==> config.mk <==
export PLATFORM = asap7
export DESIGN_NAME = mmio_bridge
export DESIGN_NICKNAME = d
export VERILOG_FILES = /design/src/rtl/mmio_pkg.sv /design/src/rtl/mmio_in_channel.sv /design/src/rtl/mmio_bridge.sv
export SDC_FILE = /design/constraint.sdc
export NUM_CORES = 1
export LEC_CHECK = 0
export BUFFER_PORTS_ARGS = -buffer_cell BUFx2_ASAP7_75t_R
export CORE_ASPECT_RATIO = 0.75
export CORE_UTILIZATION = 40
export CORNER = TC
export DETAILED_ROUTE_END_ITERATION = 7
export PLACE_DENSITY_LB_ADDON = 0.12
export REMOVE_ABC_BUFFERS = 1
export SLEW_MARGIN = 40
export SYNTH_ARGS = -nofsm -noshare
export SYNTH_HDL_FRONTEND = slang
export SYNTH_SLANG_ARGS = --single-unit
==> constraint.sdc <==
# times in ps, capacitances in fF
create_clock -name clock -period 380 [get_ports clock]
set_input_delay 38 -clock clock [delete_from_list [all_inputs] [get_ports clock]]
set_output_delay 38 -clock clock [all_outputs]
set_load 5 [all_outputs]
==> src/rtl/mmio_pkg.sv <==
// Shared constants and helpers for the memory-mapped I/O bridge.
package mmio_pkg;

  localparam int unsigned IN_OFF     = 0;
  localparam int unsigned STATUS_OFF = 16;
  localparam int unsigned OUT_OFF    = 32;
  localparam int unsigned MAX_CH     = 16;

  // Replicate bit (in_w-1) of sample into every higher bit position.
  function automatic logic [63:0] sign_ext(input logic [63:0] sample, input int in_w);
    logic [63:0] res;
    logic        sgn;
    sgn = 1'b0;
    res = '0;
    for (int i = 0; i < 64; i++) begin
      if (i == in_w - 1) sgn = sample[i];
    end
    for (int i = 0; i < 64; i++) begin
      res[i] = (i < in_w) ? sample[i] : sgn;
    end
    return res;
  endfunction

endpackage

==> src/rtl/mmio_in_channel.sv <==
// One sensor input channel: captured sample plus a sticky new-sample flag.
module mmio_in_channel #(
  parameter int IN_W = 9
) (
  input  logic            clock,
  input  logic            reset,
  input  logic            in_valid,
  input  logic [IN_W-1:0] in_sample,
  input  logic            rd_clr,
  output logic [IN_W-1:0] sample_q,
  output logic            flag_q
);

  always_ff @(posedge clock or negedge reset) begin
    if (!reset) begin
      sample_q <= '0;
      flag_q   <= 1'b0;
    end else begin
      if (in_valid) sample_q <= in_sample;
      // A capture in the same cycle as the clearing read keeps the flag set.
      if (in_valid)    flag_q <= 1'b1;
      else if (rd_clr) flag_q <= 1'b0;
    end
  end

endmodule

==> src/rtl/mmio_bridge.sv <==
// Splits CPU data accesses between RAM and a small bank of sensor/output
// registers, returning I/O reads with the same one-cycle latency as RAM.
module mmio_bridge
  import mmio_pkg::*;
#(
  parameter int                ADDR_W  = 12,
  parameter int                DATA_W  = 32,
  parameter int                N_IN    = 2,
  parameter int                IN_W    = 9,
  parameter int                N_OUT   = 4,
  parameter logic [ADDR_W-1:0] IO_BASE = 12'hF00
) (
  input  logic                    clock,
  input  logic                    reset,
  input  logic [ADDR_W-1:0]       cpu_addr,
  input  logic [DATA_W-1:0]       cpu_wdata,
  input  logic                    cpu_we,
  input  logic                    cpu_re,
  output logic [DATA_W-1:0]       cpu_rdata,
  output logic [ADDR_W-1:0]       ram_addr,
  output logic [DATA_W-1:0]       ram_wdata,
  output logic                    ram_we,
  input  logic [DATA_W-1:0]       ram_rdata,
  input  logic [N_IN*IN_W-1:0]    in_data,
  input  logic [N_IN-1:0]         in_valid,
  output logic [N_OUT*DATA_W-1:0] out_data,
  output logic [N_OUT-1:0]        out_strobe
);

  logic              is_io;
  logic [ADDR_W-1:0] off;
  logic [31:0]       off_w;
  logic [N_IN-1:0]   rd_clr;
  logic [N_IN-1:0]   flag;
  logic [IN_W-1:0]   sample_q [N_IN];
  logic [N_OUT-1:0]  we_out;
  logic [DATA_W-1:0] out_reg [N_OUT];
  logic [DATA_W-1:0] io_val;
  logic              is_io_q;
  logic [DATA_W-1:0] io_val_q;

  assign is_io     = (cpu_addr >= IO_BASE);
  assign off       = cpu_addr - IO_BASE;
  assign off_w     = 32'(off);
  assign ram_addr  = cpu_addr;
  assign ram_wdata = cpu_wdata;
  assign ram_we    = cpu_we && !is_io;

  genvar gi;
  generate
    for (gi = 0; gi < N_IN; gi++) begin : g_in
      mmio_in_channel #(.IN_W(IN_W)) u_ch (
        .clock    (clock),
        .reset    (reset),
        .in_valid (in_valid[gi]),
        .in_sample(in_data[gi*IN_W +: IN_W]),
        .rd_clr   (rd_clr[gi]),
        .sample_q (sample_q[gi]),
        .flag_q   (flag[gi])
      );
    end
    for (gi = 0; gi < N_OUT; gi++) begin : g_out
      assign out_data[gi*DATA_W +: DATA_W] = out_reg[gi];
    end
  endgenerate

  always_comb begin
    rd_clr = '0;
    we_out = '0;
    io_val = '0;
    if (is_io) begin
      for (int i = 0; i < N_IN; i++) begin
        if (off_w == 32'(IN_OFF + i)) begin
          rd_clr[i] = cpu_re;
          io_val    = DATA_W'(sign_ext(64'(sample_q[i]), IN_W));
        end
      end
      if (off_w == 32'(STATUS_OFF)) io_val = DATA_W'(flag);
      for (int j = 0; j < N_OUT; j++) begin
        if (off_w == 32'(OUT_OFF + j)) begin
          we_out[j] = cpu_we;
          io_val    = out_reg[j];
        end
      end
    end
  end

  always_ff @(posedge clock or negedge reset) begin
    if (!reset) begin
      for (int j = 0; j < N_OUT; j++) out_reg[j] <= '0;
      out_strobe <= '0;
      is_io_q    <= 1'b0;
      io_val_q   <= '0;
    end else begin
      for (int j = 0; j < N_OUT; j++) begin
        if (we_out[j]) out_reg[j] <= cpu_wdata;
      end
      out_strobe <= we_out;
      is_io_q    <= is_io;
      io_val_q   <= io_val;
    end
  end

  assign cpu_rdata = is_io_q ? io_val_q : ram_rdata;

endmodule

==> results.yml, run 1 <==
final_layout:
  syn2layout_area_growth_pct: 28.2
  final_common_cell: "BUFx2"
  diodes: 0
  fin_cells: 1675
  nets: 1640
  final_core_util: 0.517
  layout.cells.most_common_list: "388 x BUFx2, 185 x DFFASRHQNx1, 185 x TIEHIx1"
  drive_above_1_share: 0.439
yosys:
  syn_area_um2: 147
  netlist_instances: 1037
  synth_compound_area_frac: 0.261
  yosys.area_share.simple: 0.150
  synth.distinct_cells: 36
  yosysWarningCount: 1
  synth_adder_area_share: 0
  async_reset_ff_frac: 1.00
  synth_xor_area_frac: 0
  syn_avg_cell_area_um2: 0.142
  ys_ff_latch: 185
  synth_comb_area_leader: "compound AO/OA/AOI/OAI gates"
  synth_seq_area_share: 0.477
  synth_flop_cell: "DFFASRHQNx1"
global_routing:
  m2_usage: 0.263
  grt_pass1_wl_um: 6120
  grt_pass1_vias: 10878
  grt_remaining_overflow: 0
  grt-busiest-layer: "M2"
  grt_max_degree: 66
  grt_usage: 0.111
  m4_usage: 0.0355
  m3_usage: 0.218
run_status:
  outcome: "finished, final reports clean"
worst_setup_path:
  critPathMaxStageDelay_ps: 74
  worstSetupPathType: "reg2out"
  critPathLaunchType: "flop"
  critPathSlowestCell: "DFFASRHQNx1"
  rr_startpoint: "g_in[1].u_ch.sample_q[8]$_DFFE_PN0P_"
  crit_fanout: 39
  r2r_setup_slack_ps: 95
  worstPathArrival_ps: 331
  required_ps: 342
  crit_path_end_kind: "output pin"
  path_cells: "INVx2 > BUFx3 > NAND2x1 > OA21x2 > BUFx2"
  startpoint: "is_io_q$_DFF_PN0_"
job:
  drv_cap: 0
floorplan:
  io-pin-count: 309
  start_util: 0.404
  die_w_um: 24.1
  coreArea_um2: 364
  die_area_um2: 449
  die-height_um: 18.6
  rows: 61
drt:
  viasPerCell: 7.17
  wire_per_inst_um: 2.49
  wl_um: 4170
  vias: 12003
  firstDrtPassIters: 4
  remaining_drc_errors: 0
  antenna_left: 0
  dr.first_iter.drc_count: 298
power:
  seqPwrFrac: 0.370
  sw_frac_of_total: 0.302
  ir_worst_vdd_uv: 4860
  power_density_mw_per_mm2: 6590
  p_int_w: 0.000866
  combPwrFrac: 0.137
  power.switching_w: 0.000374
  p_clk_frac: 0.493
  leakagePower_nw: 164
place:
  hpwlAfterDp_um: 2820
  portBuffers: 308
  pre_cts_slack_ps: 27.2
  gp_congestion: 0.556
  dp_cells: 1561
timing:
  rsz0062_at_grt: "false"
  setup_viol: 0
  max_freq_ghz: 2.71
  drv_slew: 0
  hold_viol: 0
  finalClockSkew_ps: 7.53
  fin_crit_ps: 369
  finalCritPeriodShare: 0.972
  worst_pin_slew_ps: 159
  slew_headroom: 0.504
  fin_ws_ps: 10.7
clocking:
  ctsResizeCount: 0
  cts.sinks: 185
  clock_path_buffers: 2
  cts_hold_buf: 79
  cts_buffers: 17
  clk_pin_slew_worst_paths_ps: 15
  ctsHtreeMaxLevel: 4
  cts_setup_buffers: 0
  clock_latency_ps: 81
  cts_tree: "built"
  clock-root-buffer: "BUFx8"
worst_hold_path:
  worst_hold_path_type: "in2reg"
  min_from: "cpu_wdata[7]"
## per-layer routing
layer | share of wire | vias up | wire, µm
M1 | - | 4202 | -
M2 | 0.39 | 6738 | 1630
M3 | 0.47 | 852 | 1940
M4 | 0.099 | 211 | 413
M5 | 0.043 | 0 | 179
M6 | 0 | 0 | 0
M7 | 0 | - | 0
## worst max-delay path: cells and delay by family (launching register included)
kind,cells,cell delay (ps)
compound gates,1,27
flops,1,74
buf+inv,3,97
simple gates,1,40
## synth_stat cells (3+ instances only)
library cell  count  area share
BUFx3            14      0.0083
OR4x1             7      0.0049
BUFx12f           3      0.0054
BUFx2            91       0.045
AO21x2           20       0.014
OR3x1            18       0.011
AND2x2           12      0.0071
AND4x1            5      0.0035
DFFASRHQNx1     185        0.48
OAI22x1           8      0.0079
OAI21x1          16       0.013
OR2x2            14      0.0083
AO21x1           60       0.036
INVx1           147       0.044
OA21x2          162        0.11
AOI221x1         24       0.033
OA211x2          15       0.012
NAND2x1         127       0.076
NOR2x1           57       0.034
AO221x1          18       0.018
BUFx6f            7      0.0069
OR5x1             3      0.0024
AO22x1            6      0.0054
## power by group through the flow
stage          sequential, W  clock, W  combinational, W
2_1_floorplan       0.000468         0         0.0000703
3_3_place_gp        0.000469         0          0.000153
3_5_place_dp        0.000469         0          0.000154
4_1_cts             0.000459  0.000617          0.000167
5_1_grt             0.000459  0.000634          0.000178
6_report            0.000459  0.000612          0.000169
## layout make-up
cell class	count	area [µm²]
clock inverter	12	2.07
tie	185	8.09
clock buffer	20	5.92
sequential	185	70.1
timing repair buffer	416	31.5
fill	1999	176
tap	122	3.56
multi-input combinational	586	60.3
inverter	149	6.59
## kinds of logic after synthesis
| family | after synthesis |
|---|---|
| other | 1 |
| AOI/OAI and AO/OA | 338 |
| DFF | 185 |
| and+or+nand+nor | 248 |
| buffers and inverters | 265 |
## worst paths after layout
kind	to	cells after the start
max reg2reg	io_val_q[14]$_DFF_PN0_	4
min in group asynchronous	out_data[9]$_DFFE_PN0P_	4
min reg2reg	io_val_q[30]$_DFF_PN0_	1
max	cpu_rdata[24]	5
max in group asynchronous	io_val_q[27]$_DFF_PN0_	6
min	out_data[103]$_DFFE_PN0P_	3
## sequential cells by signal, indices dropped and copies added (netlist names)
signal and count:
g_in.u_ch.sample_q 18, out_strobe 4, is_io_q 1, io_val_q 32
g_in.u_ch.flag_q 2, out_data 128
## through the flow
step | hold slack, ps | setup TNS [ps] | total power (W) | cell area (µm²)
2_1_floorplan | 16.8 | -8606 | 0.000539 | 145
3_3_place_gp | 61.6 | 0 | 0.000623 | 174
3_5_place_dp | 60.9 | 0 | 0.000623 | 174
4_1_cts | 0.386 | 0 | 0.00124 | 188
5_1_grt | 0.469 | 0 | 0.00127 | 188
6_report | 3.63 | 0 | 0.00124 | 188
Power figures use the tool's default switching activity.
==> run 2, diff against run 1 <==
Settings changed: ABC_AREA set to 1.
Clock period 380 ps to 370 ps, I/O delays scaled along.
==> run 2 against run 1 <==
Non-clock buffer count grew 18. Total power grew 1.8%. Clock power grew 0.7%. Sequential share of layout area grew 0.32 points. Via count shrank 3.0%. Clock skew is essentially flat. Combinational power shrank 5%. Largest cell class unchanged. Setup slack gained 19 ps. Wire length shrank 6.3%. Cell area shrank 0.84%.
==> results.yml, run 2 <==
timing:
  setup_viol: 0
  rsz0062_at_grt: "false"
  worst_pin_slew_ps: 140
  finalClockSkew_ps: 7.53
  whs_ps: 1.39
  fin_crit_ps: 340
  drv_slew: 0
  finalCritPeriodShare: 0.920
  hold_viol: 0
  max_freq_ghz: 2.94
  timing.setup.tns_ps: 0
  slew_headroom: 0.562
yosys:
  synth_area_leader_cell: "DFFASRHQNx1"
  yosysWarningCount: 1
  syn_avg_cell_area_um2: 0.136
  synth.distinct_cells: 25
  synthMostInstantiatedCell: "AO21x1"
  ys_top_cells_by_count: "236 x AO21x1, 204 x NOR2x1, 185 x DFFASRHQNx1"
  synth_seq_area_share: 0.488
  synth_flop_cell: "DFFASRHQNx1"
  syn_area_um2: 144
  async_reset_ff_frac: 1.00
  synth_top_area_share: 0.488
  netlist_instances: 1060
  synth_area_leaders: "DFFASRHQNx1 49%, AO21x1 14%, NOR2x1 12%"
  ys_ff_latch: 185
worst_setup_path:
  crit_path_end_kind: "output pin"
  crit_fanout: 64
  critPathLaunchType: "flop"
  worstSetupPathType: "reg2out"
  worstPathArrival_ps: 303
  required_ps: 333
drt:
  dr.first_iter.drc_count: 209
  remaining_drc_errors: 0
  wl_um: 3900
  vias: 11639
  firstDrtPassIters: 4
  antenna_left: 0
  wire_per_inst_um: 2.27
  viasPerCell: 6.76
power:
  p_clk_frac: 0.488
  combPwrFrac: 0.128
  p_int_w: 0.000893
  leakagePower_nw: 162
  sw_frac_of_total: 0.292
  seqPwrFrac: 0.384
  ir_worst_vdd_uv: 4590
  power_density_mw_per_mm2: 6770
  power.switching_w: 0.000369
floorplan:
  rows: 60
  die_w_um: 23.9
  io-pin-count: 309
  die_area_um2: 440
  coreArea_um2: 353
  die-height_um: 18.4
  start_util: 0.407
global_routing:
  grt_pass1_wl_um: 5880
  grt_max_degree: 66
  grt_usage: 0.107
  grt_pass1_vias: 10661
  grt_remaining_overflow: 0
clocking:
  cts_buffers: 17
  ctsHtreeMaxLevel: 4
  clock_path_buffers: 2
  clock-root-buffer: "BUFx8"
  cts_setup_buffers: 0
  clock_latency_ps: 82
  clk_pin_slew_worst_paths_ps: 15
  cts_tree: "built"
  ctsResizeCount: 0
  cts.sinks: 185
final_layout:
  nets: 1689
  final_common_cell: "BUFx2"
  layout.cells.most_common_list: "412 x BUFx2, 236 x AO21x1, 204 x NOR2x1"
  diodes: 0
  drive_above_1_share: 0.333
  syn2layout_area_growth_pct: 29.9
  largest_reg_flops: 128
place:
  gp_congestion: 0.555
  hpwlAfterDp_um: 2630
  portBuffers: 308
run_status:
  outcome: "finished, final reports clean"
worst_hold_path:
  worst_hold_path_type: "in2reg"
job:
  drv_cap: 0
run 2: cell count changes after synthesis, sizes merged, moves of 10 or more:
cell	before	now
AOI221	24	0
AO221	18	0
NAND2	127	17
OA211	15	0
NOR2	57	207
AOI21	2	40
OR3	18	0
OA21	162	52
OR2	14	0
AO21	80	236
OAI21	16	26
run 2: what timing repair did:
action,CTS,global route
hold buffers,101,3
endpoints found under the hold margin,210,7
setup endpoints to repair,0,0
run 2: area by class of cell:
class                      instances  area (µm²)
timing repair buffer             434        32.9
inverter                         154        6.78
multi-input combinational        612        58.2
sequential                       185        70.1
clock buffer                      21        5.93
clock inverter                    11        1.08
tap                              120        3.50
tie                              185        8.09
fill                            1936         167
run 2: metrics by stage:
stage / utilization / setup slack [ps] / total power [W] / cells / area (µm²)
final: 0.528 / 29.7 / 0.00126 / 1722 / 187
after global routing: 0.528 / 10.5 / 0.00129 / 1722 / 187
after CTS: 0.527 / 30.3 / 0.00127 / 1719 / 186
after detailed placement: 0.487 / 40.8 / 0.000639 / 1586 / 172
after global placement: 0.487 / 46.3 / 0.000639 / 1586 / 172
after floorplan: - / -278 / 0.000559 / 1136 / 143
run 2: routing by layer:
layer  global-route usage  wire [µm]
M2                  0.261       1520
M3                  0.202       1770
M4                 0.0349        447
M5                 0.0321        167
M6                      0          0
M7                      0          0
run 2: kinds of logic after synthesis:
kind of cell    share of synthesized area
simple gates                        0.160
compound gates                      0.246
buf+inv                             0.106
other cells                      0.000304
flops                               0.488
run 2: worst max-delay path: stages (launching register included):
cell and delay (ps):
DFFASRHQNx1 58, BUFx6f 50, NOR2x1 31, AO21x1 27, BUFx2 28
run 2: final timing paths:
| path | cells after the start | from | end | slack (ps) |
|---|---|---|---|---|
| worst min-delay path | 3 | cpu_wdata[9] | out_data[105]$_DFFE_PN0P_ | 1 |
| worst min register to register | 2 | out_data[109]$_DFFE_PN0P_ | io_val_q[13]$_DFF_PN0_ | 71 |
| worst max register to register | 5 | g_in[0].u_ch.sample_q[8]$_DFFE_PN0P_ | io_val_q[29]$_DFF_PN0_ | 166 |
| max in group asynchronous | 5 | reset | io_val_q[10]$_DFF_PN0_ | 244 |
| worst max-delay path | 4 | is_io_q$_DFF_PN0_ | cpu_rdata[27] | 30 |
| min in group asynchronous | 4 | reset | io_val_q[13]$_DFF_PN0_ | 14 |
run 2: power by group through the flow:
| stage | clock network [W] | logic (W) | registers, W |
|---|---|---|---|
| global route | 0.000639 | 0.000170 | 0.000485 |
| finish | 0.000616 | 0.000161 | 0.000485 |
| detailed placement | 0 | 0.000143 | 0.000496 |
| floorplan | 0 | 0.0000623 | 0.000497 |
| global placement | 0 | 0.000143 | 0.000496 |
| CTS | 0.000623 | 0.000161 | 0.000486 |
==> run 3, diff against run 2 <==
Settings changed: PLACE_DENSITY_LB_ADDON 0.12 to unset.
Clock period 370 ps to 420 ps, I/O delays scaled along.
==> run 3 against run 2 <==
Global-route usage decreased by 0.12 points. Via count down 2.3%. Non-clock buffer count fell by 23. Combinational power shrank 13%. Worst hold slack improved by 3.3 ps. Sequential share of layout area increased by 0.20 points. Final cell count shrank 1.3%.
==> results.yml, run 3 (synthesis results as in run 2) <==
power:
  total_power_w: 0.00111
  power_density_mw_per_mm2: 6000
  leakagePower_nw: 162
  ir_worst_vdd_uv: 3460
worst_setup_path:
  critPathMaxStageDelay_ps: 66
  worstSetupPathType: "reg2out"
  crit_fanout: 33
  rr_startpoint: "g_in[0].u_ch.sample_q[8]$_DFFE_PN0P_"
  cpLargestDelayFamily: "buffers and inverters"
  crit_path_end_kind: "output pin"
  critPathLaunchType: "flop"
  startpoint: "is_io_q$_DFF_PN0_"
  cp_num_buf_inv: 2
  required_ps: 378
  critPathSlowestCell: "DFFASRHQNx1"
  path_cells: "BUFx3 > NOR2x1 > AO21x1 > BUFx2"
  worstPathArrival_ps: 319
timing:
  max_freq_ghz: 2.77
  fin_crit_ps: 361
  setup_viol: 0
  rsz0062_at_grt: "false"
  hold_viol: 0
  drv_slew: 0
  slew_headroom: 0.411
  finalClockSkew_ps: 7.49
  finalCritPeriodShare: 0.860
  worst_pin_slew_ps: 188
  whs_ps: 4.68
floorplan:
  io-pin-count: 309
  die_w_um: 23.9
  start_util: 0.407
  die-height_um: 18.4
  coreArea_um2: 353
  rows: 60
  die_area_um2: 440
global_routing:
  grt_usage: 0.106
  grt_pass1_wl_um: 5840
  grt_pass1_vias: 10731
  grt_remaining_overflow: 0
  grt_max_degree: 82
final_layout:
  nets: 1666
  final_common_cell: "BUFx2"
  layout.cells.most_common_list: "384 x BUFx2, 236 x AO21x1, 204 x NOR2x1"
  final_core_util: 0.525
  sequential_cell_area_um2: 70.1
  largest_reg_flops: 128
  diodes: 0
  multi_input_area_um2: 58.2
  syn2layout_area_growth_pct: 29.2
  n_fill_cell: 1955
  drive_above_1_share: 0.323
place:
  hpwlAfterDp_um: 2640
  portBuffers: 308
  gp_congestion: 0.567
worst_hold_path:
  worst_hold_path_type: "in2reg"
  min_from: "cpu_wdata[17]"
job:
  drv_cap: 0
clocking:
  cts_tree: "built"
  cts_buffers: 17
  clk_pin_slew_worst_paths_ps: 16
  clock-root-buffer: "BUFx8"
  clock_latency_ps: 80
  clock_path_buffers: 2
  ctsHtreeMaxLevel: 4
  cts.sinks: 185
drt:
  wl_m3_um: 1750
  remaining_drc_errors: 0
  wl_m2_um: 1500
  wire_per_inst_um: 2.27
  firstDrtPassIters: 3
  vias: 11374
  viasPerCell: 6.69
  m4WireLength_um: 431
  wl_um: 3860
  antenna_left: 0
  dr.first_iter.drc_count: 237
run_status:
  outcome: "finished, final reports clean"
==> run 3: path summary, 6_finish.rpt <==
path                                                   to  slack (ps)  cells past startpoint
worst max-delay path                        cpu_rdata[10]          59                      4
worst max register to register     io_val_q[22]$_DFF_PN0_         186                      5
worst min-delay path            out_data[113]$_DFFE_PN0P_           5                      3
min in group asynchronous        out_data[91]$_DFFE_PN0P_           7                      4
max in group asynchronous        out_data[16]$_DFFE_PN0P_         227                      7
worst min register to register      io_val_q[7]$_DFF_PN0_          74                      2
==> run 3: layout make-up <==
| class | instances | area share |
|---|---|---|
| Clock buffer | 22 | 0.0325 |
| Clock inverter | 10 | 0.00660 |
| Inverter | 154 | 0.0365 |
| Multi-Input combinational cell | 612 | 0.314 |
| Sequential cell | 185 | 0.378 |
| Tap cell | 120 | 0.0188 |
| Tie cell | 185 | 0.0436 |
| Timing Repair Buffer | 411 | 0.170 |
==> run 3: worst register-to-register path, delay by kind of cell, from the launching register on <==
| kind | cells | stage delay (ps) |
|---|---|---|
| buf+inv | 1 | 54 |
| simple gates | 1 | 15 |
| compound gates | 3 | 76 |
| flops | 1 | 66 |
==> run 3: per-layer routing <==
layer	vias to the layer above	GRT usage	part of all wire
M1	4151	-	-
M2	6263	0.255	0.39
M3	745	0.201	0.45
M4	215	0.0359	0.11
M5	0	0.0312	0.048
M6	0	0	0
M7	-	0	0
==> run 3: power breakdown <==
part,total (W),leakage (nW),switching [W],internal (W)
clock network,0.000547,10.7,0.000232,0.000315
registers,0.000427,35.3,0.00000670,0.000421
logic,0.000140,116,0.0000867,0.0000528
total,0.00111,162,0.000325,0.000789
==> run 3: stage by stage <==
step / setup WS [ps] / std cells / TNS [ps] / area [µm²]
3_3_place_gp: 74.0 / 1590 / 0 / 172
3_5_place_dp: 69.3 / 1590 / 0 / 172
4_1_cts: 59.3 / 1695 / 0 / 185
5_1_grt: 46.2 / 1699 / 0 / 186
6_report: 58.6 / 1699 / 0 / 186
2_1_floorplan: -233 / 1136 / -9039 / 143
==> run 3: timing repair <==
action                    in CTS  in global routing
setup buffers                  0                  0
resized for setup              0                  0
hold endpoints to repair     185                 16
hold buffers                  73                  2
